This design was run with a modified .lib file in place of the original IHP SG13G2 PDK's. Gate delays, capacitances and power were changed (see the excerpt below), so these are not the results of the original IHP SG13G2. The PDK's .lef, .gds and wire RC files are unchanged.

### src/rtl/buffer.sv
// -----------------------------------------------------------------------------
// buffer
//   Four-lane ingress FIFO. Each cycle it accepts either one word from lane 0
//   or, in multi-width mode, four words from lanes 0..3 at once (lane 0 is
//   the oldest). It drains one word per cycle into a registered output. There
//   is no downstream backpressure; producers are throttled by the per-lane
//   ready flags and by full.
//
// Parameters
//   DATA_WIDTH  width of every lane and of out_data
//   DEPTH       number of entries, power of two and >= 4
//
// Ports
//   clk          single clock, all state updates on the rising edge
//   rst          asynchronous active-low reset
//   in_ready     producers present valid data this cycle
//   multi_width  0: single write from in_data0, 1: four-lane write
//   in_data0..3  lane data
//   ready0..3    lane k is accepted if in_ready=1 this cycle
//   out_data     most recently drained word (registered)
//   full         count == DEPTH
// -----------------------------------------------------------------------------
module buffer #(
    parameter int unsigned DATA_WIDTH = 40,
    parameter int unsigned DEPTH      = 8
) (
    input  logic                  clk,
    input  logic                  rst,
    input  logic                  in_ready,
    input  logic                  multi_width,
    input  logic [DATA_WIDTH-1:0] in_data0,
    input  logic [DATA_WIDTH-1:0] in_data1,
    input  logic [DATA_WIDTH-1:0] in_data2,
    input  logic [DATA_WIDTH-1:0] in_data3,
    output logic                  ready0,
    output logic                  ready1,
    output logic                  ready2,
    output logic                  ready3,
    output logic [DATA_WIDTH-1:0] out_data,
    output logic                  full
);

    localparam int unsigned AW    = $clog2(DEPTH);
    localparam int unsigned CW    = AW + 1;
    localparam int unsigned LANES = 4;

    localparam logic [CW-1:0] CNT_DEPTH     = CW'(DEPTH);
    localparam logic [CW-1:0] CNT_MULTI_MAX = CW'(DEPTH - LANES);

    // Storage (not reset; a location is never read before it is written)
    logic [DATA_WIDTH-1:0] mem [DEPTH];

    // Registered state
    logic [AW-1:0]         wp_q,    wp_d;
    logic [AW-1:0]         rp_q,    rp_d;
    logic [CW-1:0]         count_q, count_d;
    logic [DATA_WIDTH-1:0] out_q,   out_d;

    // Combinational helpers
    logic                  room_one;
    logic                  room_four;
    logic                  wr_en;
    logic                  drain;
    logic [CW-1:0]         wr_words;
    logic [DATA_WIDTH-1:0] lane     [LANES];
    logic [AW-1:0]         wr_idx   [LANES];
    logic                  lane_we  [LANES];

    // -------------------------------------------------------------------------
    // Ready flags: derived from the registered count only, so a drain in the
    // same cycle earns no credit and there is no path from in_ready/data.
    // -------------------------------------------------------------------------
    always_comb begin
        room_one  = (count_q != CNT_DEPTH);
        room_four = (count_q <= CNT_MULTI_MAX);

        ready0 = multi_width ? room_four : room_one;
        ready1 = multi_width & room_four;
        ready2 = multi_width & room_four;
        ready3 = multi_width & room_four;
    end

    // -------------------------------------------------------------------------
    // Write / drain decode and next-state
    // -------------------------------------------------------------------------
    always_comb begin
        lane[0] = in_data0;
        lane[1] = in_data1;
        lane[2] = in_data2;
        lane[3] = in_data3;

        // Writes while ready0=0 are dropped without touching any state.
        wr_en = in_ready & ready0;
        drain = (count_q != '0);

        if (!wr_en) begin
            wr_words = '0;
        end else if (multi_width) begin
            wr_words = CW'(LANES);
        end else begin
            wr_words = CW'(1);
        end

        // Consecutive slots from wp, wrapping modulo DEPTH by truncation, so
        // a four-word write straddling the array end splits with no gap.
        for (int unsigned k = 0; k < LANES; k++) begin
            wr_idx[k]  = wp_q + AW'(k);
            lane_we[k] = wr_en & (multi_width | (k == 0));
        end

        // Pointer advance truncates naturally; with DEPTH=4 a four-word
        // write leaves wp where it was, which is the correct modulo result.
        wp_d    = wp_q + wr_words[AW-1:0];
        rp_d    = rp_q + {{(AW-1){1'b0}}, drain};
        count_d = count_q + wr_words - {{AW{1'b0}}, drain};
        out_d   = drain ? mem[rp_q] : out_q;
    end

    // -------------------------------------------------------------------------
    // State registers
    // -------------------------------------------------------------------------
    always_ff @(posedge clk or negedge rst) begin
        if (!rst) begin
            wp_q    <= '0;
            rp_q    <= '0;
            count_q <= '0;
            out_q   <= '0;
        end else begin
            wp_q    <= wp_d;
            rp_q    <= rp_d;
            count_q <= count_d;
            out_q   <= out_d;
        end
    end

    // Storage write port. The drain reads mem[rp_q] only when count >= 1,
    // which never aliases the slot being written this cycle.
    always_ff @(posedge clk) begin
        for (int unsigned k = 0; k < LANES; k++) begin
            if (lane_we[k]) begin
                mem[wr_idx[k]] <= lane[k];
            end
        end
    end

    // -------------------------------------------------------------------------
    // Outputs
    // -------------------------------------------------------------------------
    assign out_data = out_q;
    assign full     = (count_q == CNT_DEPTH);

endmodule

### config.mk
export PLATFORM = ihp-sg13g2
export DESIGN_NAME = buffer
export DESIGN_NICKNAME = d
export VERILOG_FILES = /design/src/rtl/buffer.sv
export SDC_FILE = /design/constraint.sdc
export NUM_CORES = 1
export LEC_CHECK = 0
export ABC_AREA = 1
export BUFFER_PORTS_ARGS = -buffer_cell sg13g2_buf_4
export CAP_MARGIN = 25
export CORE_ASPECT_RATIO = 1.2
export CORE_MARGIN = 20
export CORE_UTILIZATION = 58
export DETAILED_ROUTE_END_ITERATION = 10
export LIB_FILES = /design/modified/sg13g2_stdcell_typ_1p20V_25C.lib
export PLACE_DENSITY = 0.78
export SYNTH_ARGS = -nofsm -noshare
export SYNTH_HDL_FRONTEND = slang
export SYNTH_SLANG_ARGS = --single-unit
### constraint.sdc
create_clock -name clk -period 2.45 [get_ports clk]
set_input_delay 0.245 -clock clk [delete_from_list [all_inputs] [get_ports clk]]
set_output_delay 0.245 -clock clk [all_outputs]
set_load 0.05 [all_outputs]
### ihp-sg13g2_excerpts/config.mk
# Some lines of ihp-sg13g2/config.mk
# A value set with ?= is a default, which the design's own settings replace.
export DONT_USE_CELLS += \
sg13g2_lgcp_1 \
sg13g2_sighold \
sg13g2_slgcp_1 \
sg13g2_dfrbp_2
export IO_PLACER_V ?= Metal2
export IO_PLACER_H ?= Metal3
export CORE_MARGIN ?= 17.5
export PLACE_DENSITY ?= 0.65
export MIN_ROUTING_LAYER    ?= Metal2
export MAX_ROUTING_LAYER    ?= Metal5
### ihp-sg13g2_excerpts/tech.lef
# Some lines of ihp-sg13g2/lef/sg13g2_tech.lef
LAYER Metal1
  TYPE ROUTING ;
  DIRECTION HORIZONTAL ;
  PITCH 0.42 ;
  WIDTH 0.16 ;
END Metal1
LAYER Metal2
  TYPE ROUTING ;
  DIRECTION VERTICAL ;
  PITCH 0.48 ;
  WIDTH 0.20 ;
END Metal2
LAYER Metal3
  TYPE ROUTING ;
  DIRECTION HORIZONTAL ;
  PITCH 0.42 ;
  WIDTH 0.20 ;
END Metal3
LAYER Metal4
  TYPE ROUTING ;
  DIRECTION VERTICAL ;
  PITCH 0.48 ;
  WIDTH 0.20 ;
END Metal4
LAYER Metal5
  TYPE ROUTING ;
  DIRECTION HORIZONTAL ;
  PITCH 0.42 ;
  WIDTH 0.20 ;
END Metal5
# Some lines of ihp-sg13g2/lef/sg13g2_stdcell.lef
SITE CoreSite
  CLASS CORE ;
  SIZE 0.48 BY 3.78 ;
END CoreSite
### ihp-sg13g2_excerpts/setRC.tcl
# Some lines of ihp-sg13g2/setRC.tcl
# Resistance in kohm and capacitance in pF, per um of wire. Final timing uses extracted values instead.
set_layer_rc -layer Metal2 -resistance 2.53519E-03 -capacitance 1.69121E-04
set_layer_rc -layer Metal3 -resistance 1.54329E-03 -capacitance 1.82832E-04
set_layer_rc -layer Metal4 -resistance 6.31424E-04 -capacitance 1.66454E-04
set_layer_rc -layer Metal5 -resistance 6.84051E-04 -capacitance 8.57431E-05
set_wire_rc -signal -resistance 2.07259E-03 -capacitance 1.73072E-04
set_wire_rc -clock -resistance 2.48603E-03 -capacitance 1.44812E-04
### ihp-sg13g2_excerpts/modified/cells.lib
/* modified .lib (not the original values) */
/* An excerpt, not the whole library; the values are the modified ones that the flow read. Cells:
   for some kinds of gate, the type with the most instances after synthesis of the first run. It
   also covers part of the worst setup path after synthesis of the first run. Some of that path's
   arcs have their delay table, with only the index points near the path's slews and loads. The
   other tables are samples, cut to their first index points. Other cells, attributes and tables are
   omitted. */
/* /design/modified/sg13g2_stdcell_typ_1p20V_25C.lib (modified) */
library (sg13g2_stdcell_typ_1p20V_25C) {
  delay_model : table_lookup;
  capacitive_load_unit (1,pf);
  leakage_power_unit : "1pW";
  time_unit : "1ns";
  voltage_unit : "1V";
  nom_voltage : 1.2;
  power_lut_template (POWER_7x7ds1) {
    variable_1 : input_transition_time;
    variable_2 : total_output_net_capacitance;
  }
  lu_table_template (TIMING_DELAY_7x7ds1) {
    variable_1 : input_net_transition;
    variable_2 : total_output_net_capacitance;
  }
  power_lut_template (passive_POWER_7x1ds1) {
    variable_1 : input_transition_time;
  }
  cell (sg13g2_a21oi_1) {
    area : 9.072;
    cell_leakage_power : 188.887;
    pin (Y) {
      direction : "output";
      function : "!((A1*A2)+B1)";
      max_capacitance : 0.3;
      internal_power () {
        related_pin : "B1";
        rise_power (POWER_7x7ds1) {
          index_1 ("0.0186, 0.0966, 0.174");
          index_2 ("0.001, 0.0234");
          values ( \
            "0.00108034, 0.00129589", \
            "0.00105171, 0.001176", \
            "0.00112589, 0.00113913" \
          );
        }
      }
    }
    pin (A1) {
      direction : "input";
      capacitance : 0.00265225;
    }
    pin (A2) {
      direction : "input";
      capacitance : 0.00268355;
    }
    pin (B1) {
      direction : "input";
      capacitance : 0.0025329;
    }
  }
  cell (sg13g2_a21oi_2) {
    area : 14.5152;
    pin (Y) {
      direction : "output";
      function : "!((A1*A2)+B1)";
      max_capacitance : 0.6;
      timing () {
        related_pin : "A1";
        timing_sense : negative_unate;
        timing_type : combinational;
        cell_rise (TIMING_DELAY_7x7ds1) {
          index_1 ("0.0186, 0.0966, 0.174");
          index_2 ("0.0468, 0.078");
          values ( \
            "0.139246, 0.209822", \
            "0.164497, 0.235431", \
            "0.185656, 0.257483" \
          );
        }
      }
      timing () {
        related_pin : "A2";
        timing_sense : negative_unate;
        timing_type : combinational;
        cell_rise (TIMING_DELAY_7x7ds1) {
          index_1 ("0.0186, 0.0966");
          index_2 ("0.001, 0.0468");
          values ( \
            "0.0397764, 0.144864", \
            "0.0612679, 0.170708" \
          );
        }
      }
    }
    pin (A1) {
      direction : "input";
      capacitance : 0.00511548;
    }
    pin (A2) {
      direction : "input";
      capacitance : 0.00535065;
    }
    pin (B1) {
      direction : "input";
      capacitance : 0.0049633;
    }
  }
  cell (sg13g2_buf_1) {
    area : 7.2576;
    cell_leakage_power : 133.484;
    pin (X) {
      direction : "output";
      function : "A";
      max_capacitance : 0.3;
    }
    pin (A) {
      direction : "input";
      capacitance : 0.00185598;
    }
  }
  cell (sg13g2_buf_8) {
    area : 23.5872;
    pin (X) {
      direction : "output";
      function : "A";
      max_capacitance : 2.4;
      timing () {
        related_pin : "A";
        timing_sense : positive_unate;
        timing_type : combinational;
        cell_rise (TIMING_DELAY_7x7ds1) {
          index_1 ("0.0186, 0.0966, 0.174");
          index_2 ("0.001, 0.1872");
          values ( \
            "0.0709554, 0.163463", \
            "0.118972, 0.212973", \
            "0.150211, 0.246705" \
          );
        }
      }
    }
    pin (A) {
      direction : "input";
      capacitance : 0.00702394;
    }
  }
  cell (sg13g2_dfrbpq_1) {
    area : 48.9888;
    cell_leakage_power : 1240.55;
    pin (Q) {
      direction : "output";
      function : "IQ";
      max_capacitance : 0.3;
      timing () {
        related_pin : "CLK";
        timing_sense : non_unate;
        timing_type : rising_edge;
        cell_fall (TIMING_DELAY_7x7ds1) {
          index_1 ("0.0186, 0.0966, 0.174");
          index_2 ("0.001, 0.0234, 0.039");
          values ( \
            "0.217542, 0.294856, 0.343661", \
            "0.270571, 0.348063, 0.39706", \
            "0.30622, 0.383671, 0.432615" \
          );
        }
      }
    }
    pin (CLK) {
      direction : "input";
      capacitance : 0.00221574;
      internal_power () {
        rise_power (passive_POWER_7x1ds1) {
          index_1 ("0.0186, 0.0966, 0.174");
          values ( \
            "0.00640714, 0.00618309, 0.0061984" \
          );
        }
      }
    }
    pin (D) {
      direction : "input";
      capacitance : 0.0011357;
    }
    pin (RESET_B) {
      direction : "input";
      capacitance : 0.00406933;
    }
    ff (IQ,IQN) {
      clear : "RESET_B'";
      clocked_on : "CLK";
      next_state : "D";
    }
  }
  cell (sg13g2_inv_1) {
    area : 5.4432;
    cell_leakage_power : 160.658;
    pin (Y) {
      direction : "output";
      function : "!(A)";
      max_capacitance : 0.3;
    }
    pin (A) {
      direction : "input";
      capacitance : 0.00306817;
    }
  }
  cell (sg13g2_inv_8) {
    area : 18.144;
    pin (Y) {
      direction : "output";
      function : "!(A)";
      max_capacitance : 2.4;
      timing () {
        related_pin : "A";
        timing_sense : negative_unate;
        timing_type : combinational;
        cell_fall (TIMING_DELAY_7x7ds1) {
          index_1 ("0.0186, 0.0966");
          index_2 ("0.001, 0.1872, 0.312");
          values ( \
            "0.0121122, 0.0549589, 0.081431", \
            "0.0236244, 0.0895934, 0.118498" \
          );
        }
      }
    }
    pin (A) {
      direction : "input";
      capacitance : 0.0240222;
    }
  }
  cell (sg13g2_mux2_1) {
    area : 18.144;
    cell_leakage_power : 312.851;
    pin (X) {
      direction : "output";
      function : "(!S*A0)+(S*A1)";
      max_capacitance : 0.3;
      timing () {
        related_pin : "A0";
        timing_sense : positive_unate;
        timing_type : combinational;
        cell_rise (TIMING_DELAY_7x7ds1) {
          index_1 ("0.0186, 0.0966, 0.174");
          index_2 ("0.001, 0.0234, 0.039");
          values ( \
            "0.0816506, 0.154637, 0.200513", \
            "0.118354, 0.191684, 0.23766", \
            "0.14333, 0.217583, 0.263707" \
          );
        }
      }
    }
    pin (A0) {
      direction : "input";
      capacitance : 0.00241908;
    }
    pin (A1) {
      direction : "input";
      capacitance : 0.00250961;
    }
    pin (S) {
      direction : "input";
      capacitance : 0.00439377;
    }
  }
  cell (sg13g2_nand2_1) {
    area : 7.2576;
    cell_leakage_power : 151.117;
    pin (Y) {
      direction : "output";
      function : "!(A*B)";
      max_capacitance : 0.3;
      internal_power () {
        related_pin : "B";
        rise_power (POWER_7x7ds1) {
          index_1 ("0.0186, 0.0966, 0.174");
          index_2 ("0.001, 0.0234");
          values ( \
            "0.00151534, 0.00162995", \
            "0.00139683, 0.0015242", \
            "0.00148721, 0.0014763" \
          );
        }
      }
    }
    pin (A) {
      direction : "input";
      capacitance : 0.0032611;
    }
    pin (B) {
      direction : "input";
      capacitance : 0.00336528;
    }
  }
  cell (sg13g2_nand4_1) {
    area : 10.8864;
    pin (Y) {
      direction : "output";
      function : "!(A*B*C*D)";
      max_capacitance : 0.3;
      timing () {
        related_pin : "A";
        timing_sense : negative_unate;
        timing_type : combinational;
        cell_fall (TIMING_DELAY_7x7ds1) {
          index_1 ("0.0186, 0.0966, 0.174");
          index_2 ("0.001, 0.0234");
          values ( \
            "0.0548565, 0.226762", \
            "0.0799524, 0.258721", \
            "0.0976349, 0.290635" \
          );
        }
      }
    }
    pin (A) {
      direction : "input";
      capacitance : 0.00324426;
    }
    pin (B) {
      direction : "input";
      capacitance : 0.00340168;
    }
    pin (C) {
      direction : "input";
      capacitance : 0.00342285;
    }
    pin (D) {
      direction : "input";
      capacitance : 0.00338925;
    }
  }
  cell (sg13g2_nor2_1) {
    area : 7.2576;
    cell_leakage_power : 119.41;
    pin (Y) {
      direction : "output";
      function : "!(A+B)";
      max_capacitance : 0.3;
    }
    pin (A) {
      direction : "input";
      capacitance : 0.00301027;
    }
    pin (B) {
      direction : "input";
      capacitance : 0.00288987;
    }
  }
  cell (sg13g2_nor2_2) {
    area : 10.8864;
    pin (Y) {
      direction : "output";
      function : "!(A+B)";
      max_capacitance : 0.3;
      timing () {
        related_pin : "B";
        timing_sense : negative_unate;
        timing_type : combinational;
        cell_rise (TIMING_DELAY_7x7ds1) {
          index_1 ("0.0186, 0.0966, 0.174");
          index_2 ("0.001, 0.0234, 0.039");
          values ( \
            "0.0406898, 0.130106, 0.189917", \
            "0.0675762, 0.174547, 0.235702", \
            "0.0814113, 0.211713, 0.278277" \
          );
        }
      }
    }
    pin (A) {
      direction : "input";
      capacitance : 0.00574529;
    }
    pin (B) {
      direction : "input";
      capacitance : 0.00554828;
    }
  }
  cell (sg13g2_o21ai_1) {
    area : 9.072;
    cell_leakage_power : 297.604;
    pin (Y) {
      direction : "output";
      function : "!((A1+A2)*B1)";
      max_capacitance : 0.3;
      timing () {
        related_pin : "A1";
        timing_sense : negative_unate;
        timing_type : combinational;
        cell_rise (TIMING_DELAY_7x7ds1) {
          index_1 ("0.0186, 0.0966, 0.174");
          index_2 ("0.001, 0.0234");
          values ( \
            "0.0835519, 0.279534", \
            "0.119185, 0.32004", \
            "0.142355, 0.354706" \
          );
        }
      }
    }
    pin (A1) {
      direction : "input";
      capacitance : 0.0034727;
    }
    pin (A2) {
      direction : "input";
      capacitance : 0.00344082;
    }
    pin (B1) {
      direction : "input";
      capacitance : 0.00330592;
    }
  }
  cell (sg13g2_or2_1) {
    area : 9.072;
    cell_leakage_power : 189.577;
    pin (X) {
      direction : "output";
      function : "(A+B)";
      max_capacitance : 0.3;
      timing () {
        related_pin : "A";
        timing_sense : positive_unate;
        timing_type : combinational;
        cell_rise (TIMING_DELAY_7x7ds1) {
          index_1 ("0.0186, 0.0966, 0.174");
          index_2 ("0.001, 0.0234");
          values ( \
            "0.045657, 0.0990962", \
            "0.0757596, 0.129623", \
            "0.0951726, 0.14974" \
          );
        }
      }
    }
    pin (A) {
      direction : "input";
      capacitance : 0.00207375;
    }
    pin (B) {
      direction : "input";
      capacitance : 0.00192958;
    }
  }
  cell (sg13g2_tiehi) {
    area : 7.2576;
    cell_leakage_power : 146.907;
    pin (L_HI) {
      direction : "output";
      function : "1";
    }
  }
  cell (sg13g2_xnor2_1) {
    area : 14.5152;
    cell_leakage_power : 251.249;
    pin (Y) {
      direction : "output";
      function : "!(A^B)";
      max_capacitance : 0.3;
      timing () {
        related_pin : "A";
        timing_sense : non_unate;
        timing_type : combinational;
        cell_rise (TIMING_DELAY_7x7ds1) {
          index_1 ("0.0186, 0.0966, 0.174");
          index_2 ("0.001, 0.0234");
          values ( \
            "0.0533082, 0.182687", \
            "0.080299, 0.214211", \
            "0.0970663, 0.24144" \
          );
        }
      }
    }
    pin (A) {
      direction : "input";
      capacitance : 0.00652128;
    }
    pin (B) {
      direction : "input";
      capacitance : 0.00590244;
    }
  }
}
Results with the modified .lib:
## Cells and area after synthesis of the first run, for the excerpt's cell types

Cells by type:

| library cell | count | area (µm²) |
|---|---|---|
| a21oi_1 | 1,237 | 11,222.1 |
| nand2_1 | 1,211 | 8,789.0 |
| inv_1 | 1,010 | 5,497.6 |
| dfrbpq_1 | 370 | 18,125.9 |
| buf_1 | 275 | 1,995.8 |
| nor2_1 | 127 | 921.7 |
| o21ai_1 | 125 | 1,134.0 |
| buf_8 | 55 | 1,297.3 |
| mux2_1 | 22 | 399.2 |
| xnor2_1 | 8 | 116.1 |
| nand4_1 | 6 | 65.3 |
| nor2_2 | 3 | 32.7 |
| a21oi_2 | 2 | 29.0 |
| inv_8 | 1 | 18.1 |
| or2_1 | 1 | 9.1 |
| tiehi | 1 | 7.3 |
| types not in the excerpt (10) | 645 | 6,708.6 |
| total | 5,099 | 56,368.8 |

## Worst setup path after synthesis of the first run, arc by arc

OpenSTA, ideal clock, no wires.

- Path type: reg2reg
- Clock arrival at the launching flip-flop: 0.0000 ns

Arc by arc:

| library cell | timing arc | edges | slew at the input (ns) | output load (pF) | arc delay (ns) |
|---|---|---|---|---|---|
| dfrbpq_1 | CLK -> Q | rise -> fall | 0.0000 | 0.0069 | 0.2253 |
| buf_8 | A -> X | fall -> fall | 0.0443 | 0.0191 | 0.1038 |
| nor2_2 | B -> Y | fall -> rise | 0.0300 | 0.0097 | 0.0804 |
| inv_1 | A -> Y | rise -> fall | 0.0790 | 0.0052 | 0.0370 |
| a21oi_2 | A1 -> Y | fall -> rise | 0.0256 | 0.0595 | 0.1702 |
| inv_1 | A -> Y | rise -> fall | 0.2091 | 0.0053 | 0.0566 |
| a21oi_2 | A2 -> Y | fall -> rise | 0.0414 | 0.0071 | 0.0603 |
| buf_8 | A -> X | rise -> rise | 0.0446 | 0.0331 | 0.1030 |
| nand4_1 | A -> Y | rise -> fall | 0.0394 | 0.0069 | 0.1074 |
| buf_8 | A -> X | fall -> fall | 0.1154 | 0.0227 | 0.1448 |
| nand2_2 | A -> Y | fall -> rise | 0.0350 | 0.0071 | 0.0326 |
| buf_8 | A -> X | rise -> rise | 0.0354 | 0.0208 | 0.0912 |
| inv_2 | A -> Y | rise -> fall | 0.0313 | 0.0069 | 0.0210 |
| buf_8 | A -> X | fall -> fall | 0.0145 | 0.0226 | 0.0872 |
| nand2_2 | A -> Y | fall -> rise | 0.0304 | 0.0071 | 0.0313 |
| buf_8 | A -> X | rise -> rise | 0.0322 | 0.0420 | 0.0998 |
| inv_8 | A -> Y | rise -> fall | 0.0441 | 0.0374 | 0.0257 |
| buf_16 | A -> X | fall -> fall | 0.0188 | 0.0427 | 0.0897 |
| buf_16 | A -> X | fall -> fall | 0.0304 | 0.0247 | 0.0926 |
| a21oi_1 | B1 -> Y | fall -> rise | 0.0267 | 0.0026 | 0.0444 |
| a21oi_1 | A1 -> Y | rise -> fall | 0.0409 | 0.0011 | 0.0378 |

- Arrival time: 1.7420 ns
- Required time: 2.2814 ns
- Slack: 0.5394 ns

Results with the modified .lib:
==> results of run 1 <==
-- worst reg2reg max path, stage delays in order (launching register included) --
cell,delay [ps]
dfrbpq_1,310
nor2_2,140
nand3_1,190
nand2_2,60
a21oi_2,90
buf_2,150
nand4_1,120
nand3_1,90
a21oi_1,420
buf_1,430
a21oi_1,110
nand2_1,50
-- registers in the layout (all words and copies together) (netlist names) --
register,count
out_data,40
wp_q,3
rp_q,3
mem,320
count_q,4
-- metrics by stage --
step / area [sq um] / total power, W / TNS [ps] / hold WS, ps
CTS: 63300 / 0.0215 / 0 / 57.2
detailed placement: 60600 / 0.0175 / 0 / 364
finish: 63400 / 0.0217 / 0 / 113
floorplan: 58700 / 0.0142 / 0 / 368
global placement: 60600 / 0.0172 / 0 / 362
global route: 63400 / 0.0233 / -0.393 / 61.8
-- cells by family (layout without fill, tap and decap cells) --
family,after synthesis,in the layout
AOI/OAI and AO/OA,1527,1527
xor gates and xnor gates,8,8
buffers and inverters,1559,1911
DFF,370,370
muxes,22,22
other,1,320
and+or+nand+nor,1612,1612
-- power groups by stage --
stage                     combinational [W]  sequential (W)  clock (W)
final                               0.00991         0.00787    0.00394
after global routing                 0.0111         0.00804    0.00414
after CTS                           0.00970         0.00786    0.00392
after detailed placement            0.00961         0.00789          0
after global placement              0.00940         0.00783          0
after floorplan                     0.00607         0.00810          0
-- path summary, 6_finish.rpt --
check                              from           end  slack [ps]
max                          count_q[1]    mem[5][20]         130
min                        in_data2[10]    mem[6][10]         110
max reg2reg                  count_q[1]    mem[5][20]         130
min reg2reg                out_data[20]  out_data[20]         380
max in group asynchronous           rst       rp_q[0]        1560
min in group asynchronous           rst  out_data[15]         190
-- cell type report --
cell class	count	area share, %
Tie cell	320	3.66
Timing Repair Buffer	832	12.2
Sequential cell	370	28.6
Multi-Input combinational cell	3169	42.6
Inverter	1021	8.82
Clock buffer	58	4.15
-- routing by layer --
layer / vias up / GRT usage [%]
Metal1: 17100 / -
Metal2: 16000 / 40.3
Metal3: 2370 / 25.8
Metal4: 71 / 1.58
Metal5: - / 0.323
-- Yosys cell counts, types with 8 or more instances --
cell type | n | area, sq um
dfrbpq_1 | 370 | 18100
mux2_1 | 22 | 399
buf_8 | 55 | 1300
nand2b_1 | 42 | 381
inv_2 | 8 | 58.1
a21oi_1 | 1237 | 11200
nor2_1 | 127 | 922
nand2_2 | 8 | 87.1
buf_4 | 70 | 1020
inv_1 | 1010 | 5500
nand3_1 | 214 | 1940
a21o_1 | 40 | 508
xnor2_1 | 8 | 116
o21ai_1 | 125 | 1130
a22oi_1 | 123 | 1330
nand2_1 | 1211 | 8790
buf_2 | 135 | 1220
buf_1 | 275 | 2000
-- repair_timing --
| action | CTS | global route |
|---|---|---|
| hold endpoints to repair | 0 | 0 |
| resized for setup | 0 | 52 |
| endpoints found under the setup margin | 0 | 225 |
| setup buffers | 0 | 5 |
==> impl_metrics.toml, run 1 <==
[clocking]
cts_tree = "built"
clock_latency_ps = 370
path_clk_slew_ps = 30
htreeDepth = 3
cts.sinks = 370
clock-root-buffer = "buf_16"
clockBufferDepth = 3
numCtsBuffers = 56
cts_hold_buf = 0

[sta]
fmax_ghz = 0.430
fin_ws_ps = 126
slew_headroom_pct = 78.3
setup_viol = 0
drv_slew = 0
tightest_slew_ps = 544
min_period_over_period_pct = 94.9
skew_ps = 13.1
finalHoldViolations = 0
drv_fanout = 0
period_minus_slack_ps = 2320

[synthesis]
yosys_most_used_dff = "dfrbpq_1"
synth_comb_area_leader = "compound AO/OA/AOI/OAI gates"
synth-seq-cells = 370
syn_inst = 5099
synth_compound_area_share_pct = 25.2
yosys.area_share.simple_pct = 21.7
synth_xor_area_share_pct = 0.206
synthMuxAreaShare_pct = 0.708
ys_types = 26
yosysSeqAreaShare_pct = 32.2
syn_avg_cell_area_sq_um = 11.1
synthesis.area_sq_um = 56400
ys_warn_count = 1

[detailed_routing]
viasPerCell = 6.16
wl_per_cell_um = 27.8
drc_errors = 0
routed-wl-metal3_um = 70700
dr_wl_metal4_um = 18300
drt_iter0_markers = 2976
ant_nets = 0
via_count = 35600
highest_layer = "Metal5"
metal2_length_um = 70000
first_pass_iters = 5
drt-total-wl_um = 160000

[critical_path]
cp_slowest_cell = "a21oi_1"
crit_family = "simple AND/OR/NAND/NOR gates"
cp.depth = 11
endpoint_kind = "register"
cp_data_arrival_time_ps = 2510
slowest_delay_ps = 420
required_ps = 2640
path_class = "reg -> reg"
cp_max_fo = 8
worst_r2r_path_depth = 11
cp-start-kind = "register"
critPathBufInv = 2
cp_cell_sequence = "nor2_2 > nand3_1 > nand2_2 > a21oi_2 > buf_2 > nand4_1 > nand3_1 > a21oi_1 > buf_1 > a21oi_1 > nand2_1"

[global_routing]
grtUsageTotal_pct = 16.6
grt-ovfl-total = 0
antenna_found_initial = 0
grt_pass1_wl_um = 239000
first_global_vias = 32500
grt_max_degree = 9

[cells_and_area]
regArea_sq_um = 18100
final_cells = 5770
antenna_cells = 0
multi_input_area_sq_um = 27000
syn2layout_area_growth_pct = 12.5
final_common_cell = "a21oi_1"
final_cell_mix = "a21oi_1, nand2_1, inv_1, buf_1, dfrbpq_1"
finish.utilization_pct = 66.3
drive_gt1_share_pct = 6.79
n_fill_cell = 5426
finalNetCount = 5934

[die]
tap_cells = 0
die_h_um = 382
chipWidth_um = 325
initial_utilization_pct = 59.0
io_pins = 209
core.rowCount = 89
core_area_sq_um = 95600
die_area_sq_um = 124000

[power_and_ir_drop]
switching_share_pct = 45.7
comb_power_share_pct = 45.6
p_leak_nw = 5180
power.switching_w = 0.00992
p_clk_share_pct = 18.1
p_per_area_nw_per_um2 = 343
power_frac_seq_pct = 36.2
ir_worst_vdd_mv = 14.6
p_int_w = 0.0118

[placement]
dpl.hpwl_um = 126000
routabilityCongestion = 0.530
port-buffer-count = 208
place_ws_ps = 18.4
dp.cells = 5707

[hold_path]
holdPathStages = 3
min_path_type = "in -> reg"

[outcome]
outcome = "finished clean"

[run]
maxCapViolations = 0
No activity file was read; power rests on OpenSTA's default activity.
==> inputs of run 2 (changes only) <==
CORE_ASPECT_RATIO = not set   (was 1.2)
PLACE_DENSITY = 0.75   (was 0.78)
Results with the modified .lib:
==> impl_metrics.toml, run 2 (synthesis results as in run 1) <==
[sta]
period_minus_slack_ps = 2340
finalHoldViolations = 0
tightest_slew_ps = 471
setup_tns_ps = 0
drv_slew = 0
slew_headroom_pct = 81.2
setup_viol = 0
drv_fanout = 0
min_period_over_period_pct = 95.6
skew_ps = 13.2
whs_ps = 106
fmax_ghz = 0.427

[die]
core.rowCount = 81
die_h_um = 352
chipWidth_um = 352
die_area_sq_um = 124000
io_pins = 209
initial_utilization_pct = 59.1
core_area_sq_um = 95400
tap_cells = 0

[placement]
place_area_sq_um = 60800
routabilityCongestion = 0.538
dpl.hpwl_um = 129000
port-buffer-count = 208

[global_routing]
grtUsageTotal_pct = 16.9
grt_max_degree = 9
grt_pass1_wl_um = 242000
grt-ovfl-total = 0
antenna_found_initial = 0
first_global_vias = 32900

[cells_and_area]
multi_input_area_sq_um = 27000
final_cell_mix = "a21oi_1, nand2_1, inv_1, buf_1, dfrbpq_1"
syn2layout_area_growth_pct = 12.7
n_fill_cell = 5407
antenna_cells = 0
drive_gt1_share_pct = 6.68
finish.utilization_pct = 66.6
final_common_cell = "a21oi_1"
finish.instance_area_sq_um = 63600
finalNetCount = 5955
largest_reg_flops = 320
regArea_sq_um = 18100

[critical_path]
r2r_start = "count_q[0]"
cp-start-kind = "register"
endpoint_kind = "register"
path_class = "reg -> reg"
r2r_slack_ps = 110
r2r-end = "mem[6][21]"
cp_max_fo = 8
worst_r2r_path_depth = 16
cp_data_arrival_time_ps = 2530
required_ps = 2640

[detailed_routing]
drt_iter0_markers = 2934
first_pass_iters = 5
viasPerCell = 6.10
drc_errors = 0
routed-wl-metal3_um = 77100
metal2_length_um = 69700
drt-total-wl_um = 164000
ant_nets = 0
via_count = 35300
dr_wl_metal4_um = 16400
wl_per_cell_um = 28.4

[clocking]
clockBufferDepth = 3
path_clk_slew_ps = 30
cts_hold_buf = 0
numCtsBuffers = 56
cts_tree = "built"
clock-root-buffer = "buf_16"
htreeDepth = 3
clock_latency_ps = 370
cts.sinks = 370

[run]
maxCapViolations = 0

[power_and_ir_drop]
power_w = 0.0219
p_per_area_nw_per_um2 = 345
ir_worst_vdd_mv = 23.8
p_leak_nw = 5120

[hold_path]
min_path_type = "in -> reg"
holdPathEnd = "mem[6][18]"
hp-start = "in_data2[18]"
holdPathStages = 3

[outcome]
outcome = "finished clean"
## run 2: cell count changes in the layout (fill, tap and decap cells not counted)
cell and delta:
nand2_2 -1, buf_4 +3, buf_2 -7, buf_1 +26
buf_8 -1, inv_1 -1, nand2_1 +1, inv_2 +1
## run 2: metal layers
metal | vias to the layer above | global-route usage [%] | part of all wire (%)
Metal1 | 17200 | - | -
Metal2 | 15800 | 38.3 | 42
Metal3 | 2238 | 29.1 | 47
Metal4 | 92 | 0.837 | 10
Metal5 | - | 0.130 | 0.66
## run 2: where the power goes
part           switching (W)  internal, W  total, W
Sequential          0.000851      0.00702   0.00787
Combinational        0.00749      0.00256    0.0101
Clock                0.00176      0.00223   0.00399
Total                 0.0101       0.0118    0.0219
## run 2: repair_timing
item | in CTS | in global routing
endpoints found under the setup margin | 0 | 204
gates resized for setup | 0 | 39
setup buffers | 0 | 11
## run 2: worst max path at each step
stage / from / to / slack [ps] / depth (start not counted)
after detailed placement: count_q[2] / mem[0][7] / 50 / 15
after global routing: count_q[2] / mem[0][13] / -10 / 13
final: count_q[0] / mem[6][21] / 110 / 16
after global placement: multi_width / mem[5][24] / 110 / 15
after floorplan: count_q[1] / mem[6][24] / 540 / 20
after CTS: count_q[2] / mem[7][7] / 40 / 16
## run 2: final cells by class
cell class	count	area share [%]
inverters	1021	8.81
flip-flops and latches	370	28.5
repair buffers	853	12.4
multi-input cells	3169	42.4
tie cells	320	3.65
clock buffers	58	4.14
## run 2: metrics by stage
| stage | worst slack, ps | std cells |
|---|---|---|
| final | 107 | 5791 |
| after global routing | -12.5 | 5791 |
| after CTS | 39.1 | 5782 |
| after detailed placement | 48.3 | 5724 |
| after global placement | 109 | 5723 |
| after floorplan | 539 | 5418 |
## run 2: critical path, cell delays in order, from the launching register on
cell      delay [ps]
dfrbpq_1         260
nor2_2           120
nand3_1          170
nand2_2           60
a21oi_2           60
buf_2            150
nand4_1           70
buf_1            140
nand2_2          170
inv_2             70
nand2_2          150
inv_8             70
buf_1            250
buf_2            290
nand2_1           80
inv_1             30
a21oi_1           30
==> inputs of run 3 (changes only) <==
REMOVE_ABC_BUFFERS = 1   (was not set)
Results with the modified .lib:
==> impl_metrics.toml, run 3 (synthesis results as in run 1) <==
[outcome]
outcome = "finished clean"

[sta]
tightest_slew_ps = 539
skew_ps = 10.4
fin_ws_ps = 95.0
drv_slew = 0
slew_headroom_pct = 78.5
period_minus_slack_ps = 2350
drv_fanout = 0
min_period_over_period_pct = 96.1
finalHoldViolations = 0
setup_viol = 0
fmax_ghz = 0.425

[detailed_routing]
first_pass_iters = 7
viasPerCell = 6.07
via_count = 35100
dr_wl_metal4_um = 14100
ant_nets = 0
drt_iter0_markers = 2508
metal2_length_um = 68500
drc_errors = 0
routed-wl-metal3_um = 78700
drt-total-wl_um = 162000
wl_per_cell_um = 28.0

[clocking]
clock-root-buffer = "buf_16"
clockBufferDepth = 3
clock_latency_ps = 360
cts_tree = "built"
numCtsBuffers = 56
path_clk_slew_ps = 30
cts.sinks = 370
htreeDepth = 3

[power_and_ir_drop]
p_leak_nw = 5190
p_per_area_nw_per_um2 = 344
ir_worst_vdd_mv = 14.3

[critical_path]
cp_data_arrival_time_ps = 2540
worst_r2r_path_depth = 15
startpoint = "count_q[2]"
endpoint_kind = "register"
required_ps = 2640
cp-start-kind = "register"
path_class = "reg -> reg"
cp_max_fo = 8
r2r_start = "count_q[2]"

[die]
die_area_sq_um = 124000
tap_cells = 0
initial_utilization_pct = 59.1
io_pins = 209
die_h_um = 352
core.rowCount = 81
chipWidth_um = 352
core_area_sq_um = 95400

[hold_path]
hp-start = "in_data2[21]"
holdPathStages = 3
min_path_type = "in -> reg"

[cells_and_area]
drive_gt1_share_pct = 6.63
syn2layout_area_growth_pct = 12.6
finalNetCount = 5943
largest_reg_flops = 320
final_cell_mix = "a21oi_1, nand2_1, inv_1, buf_1, dfrbpq_1"
final_common_cell = "a21oi_1"
antenna_cells = 0
finish.instance_area_sq_um = 63500

[placement]
routabilityCongestion = 0.533
place_ws_ps = 74.6
dpl.hpwl_um = 127000
place_area_sq_um = 60700
port-buffer-count = 208

[global_routing]
antenna_found_initial = 0
grtUsageTotal_pct = 16.6
grt_max_degree = 9
grt-ovfl-total = 0
grt_pass1_wl_um = 239000
first_global_vias = 32700

[run]
maxCapViolations = 0
run 3: cell type report:
| cell class | count | area (sq um) |
|---|---|---|
| clock buffers | 58 | 2630 |
| fillers | 5330 | 31900 |
| inverters | 1021 | 5600 |
| multi-input cells | 3169 | 27000 |
| flip-flops and latches | 370 | 18100 |
| tie cells | 320 | 2320 |
| repair buffers | 841 | 7800 |
run 3: final timing paths:
check	to	slack, ps
worst max-delay path	mem[6][12]	100
worst max register to register	mem[6][12]	100
max in group asynchronous	out_data[9]	1420
worst min-delay path	mem[6][21]	110
min in group asynchronous	out_data[29]	180
worst min register to register	out_data[0]	380
run 3: repair_timing:
| item | in CTS | in global routing |
|---|---|---|
| gates resized for setup | 0 | 38 |
| setup buffers | 0 | 11 |
| hold buffers | 0 | 0 |
| setup endpoints to repair | 0 | 207 |
run 3: worst max-delay path, cell delays in order (launching register included):
cell	delay, ps
dfrbpq_1	330
inv_1	70
nand3_1	90
nand2_2	60
a21oi_2	130
buf_1	180
nand4_1	280
nand2_2	190
inv_2	80
nand2_2	90
inv_8	40
buf_1	180
buf_1	290
nand2_1	70
inv_1	30
a21oi_1	60
run 3: per-layer routing:
layer   share of wire [%]  vias to the layer above  global-route usage [%]
Metal5               0.34                        -                  0.0360
Metal4                8.7                       72                    1.13
Metal1                  -                    17200                       -
Metal2                 42                    15900                    36.8
Metal3                 49                     1894                    29.2
run 3: metrics by stage:
stage	hold slack [ps]	instances	total power, W	setup TNS, ps	util (%)
final	111	5779	0.0218	0	66.5
after global routing	51.5	5779	0.0234	-132	66.5
after CTS	49.8	5768	0.0215	0	66.4
after detailed placement	363	5710	0.0175	0	63.6
after global placement	363	5710	0.0173	0	63.6
after floorplan	367	4880	0.0137	-1083310	-
run 3: where the power goes:
part	switching, W	internal, W	total, W
Sequential	0.000840	0.00702	0.00786
Combinational	0.00743	0.00255	0.00999
Clock	0.00175	0.00223	0.00399
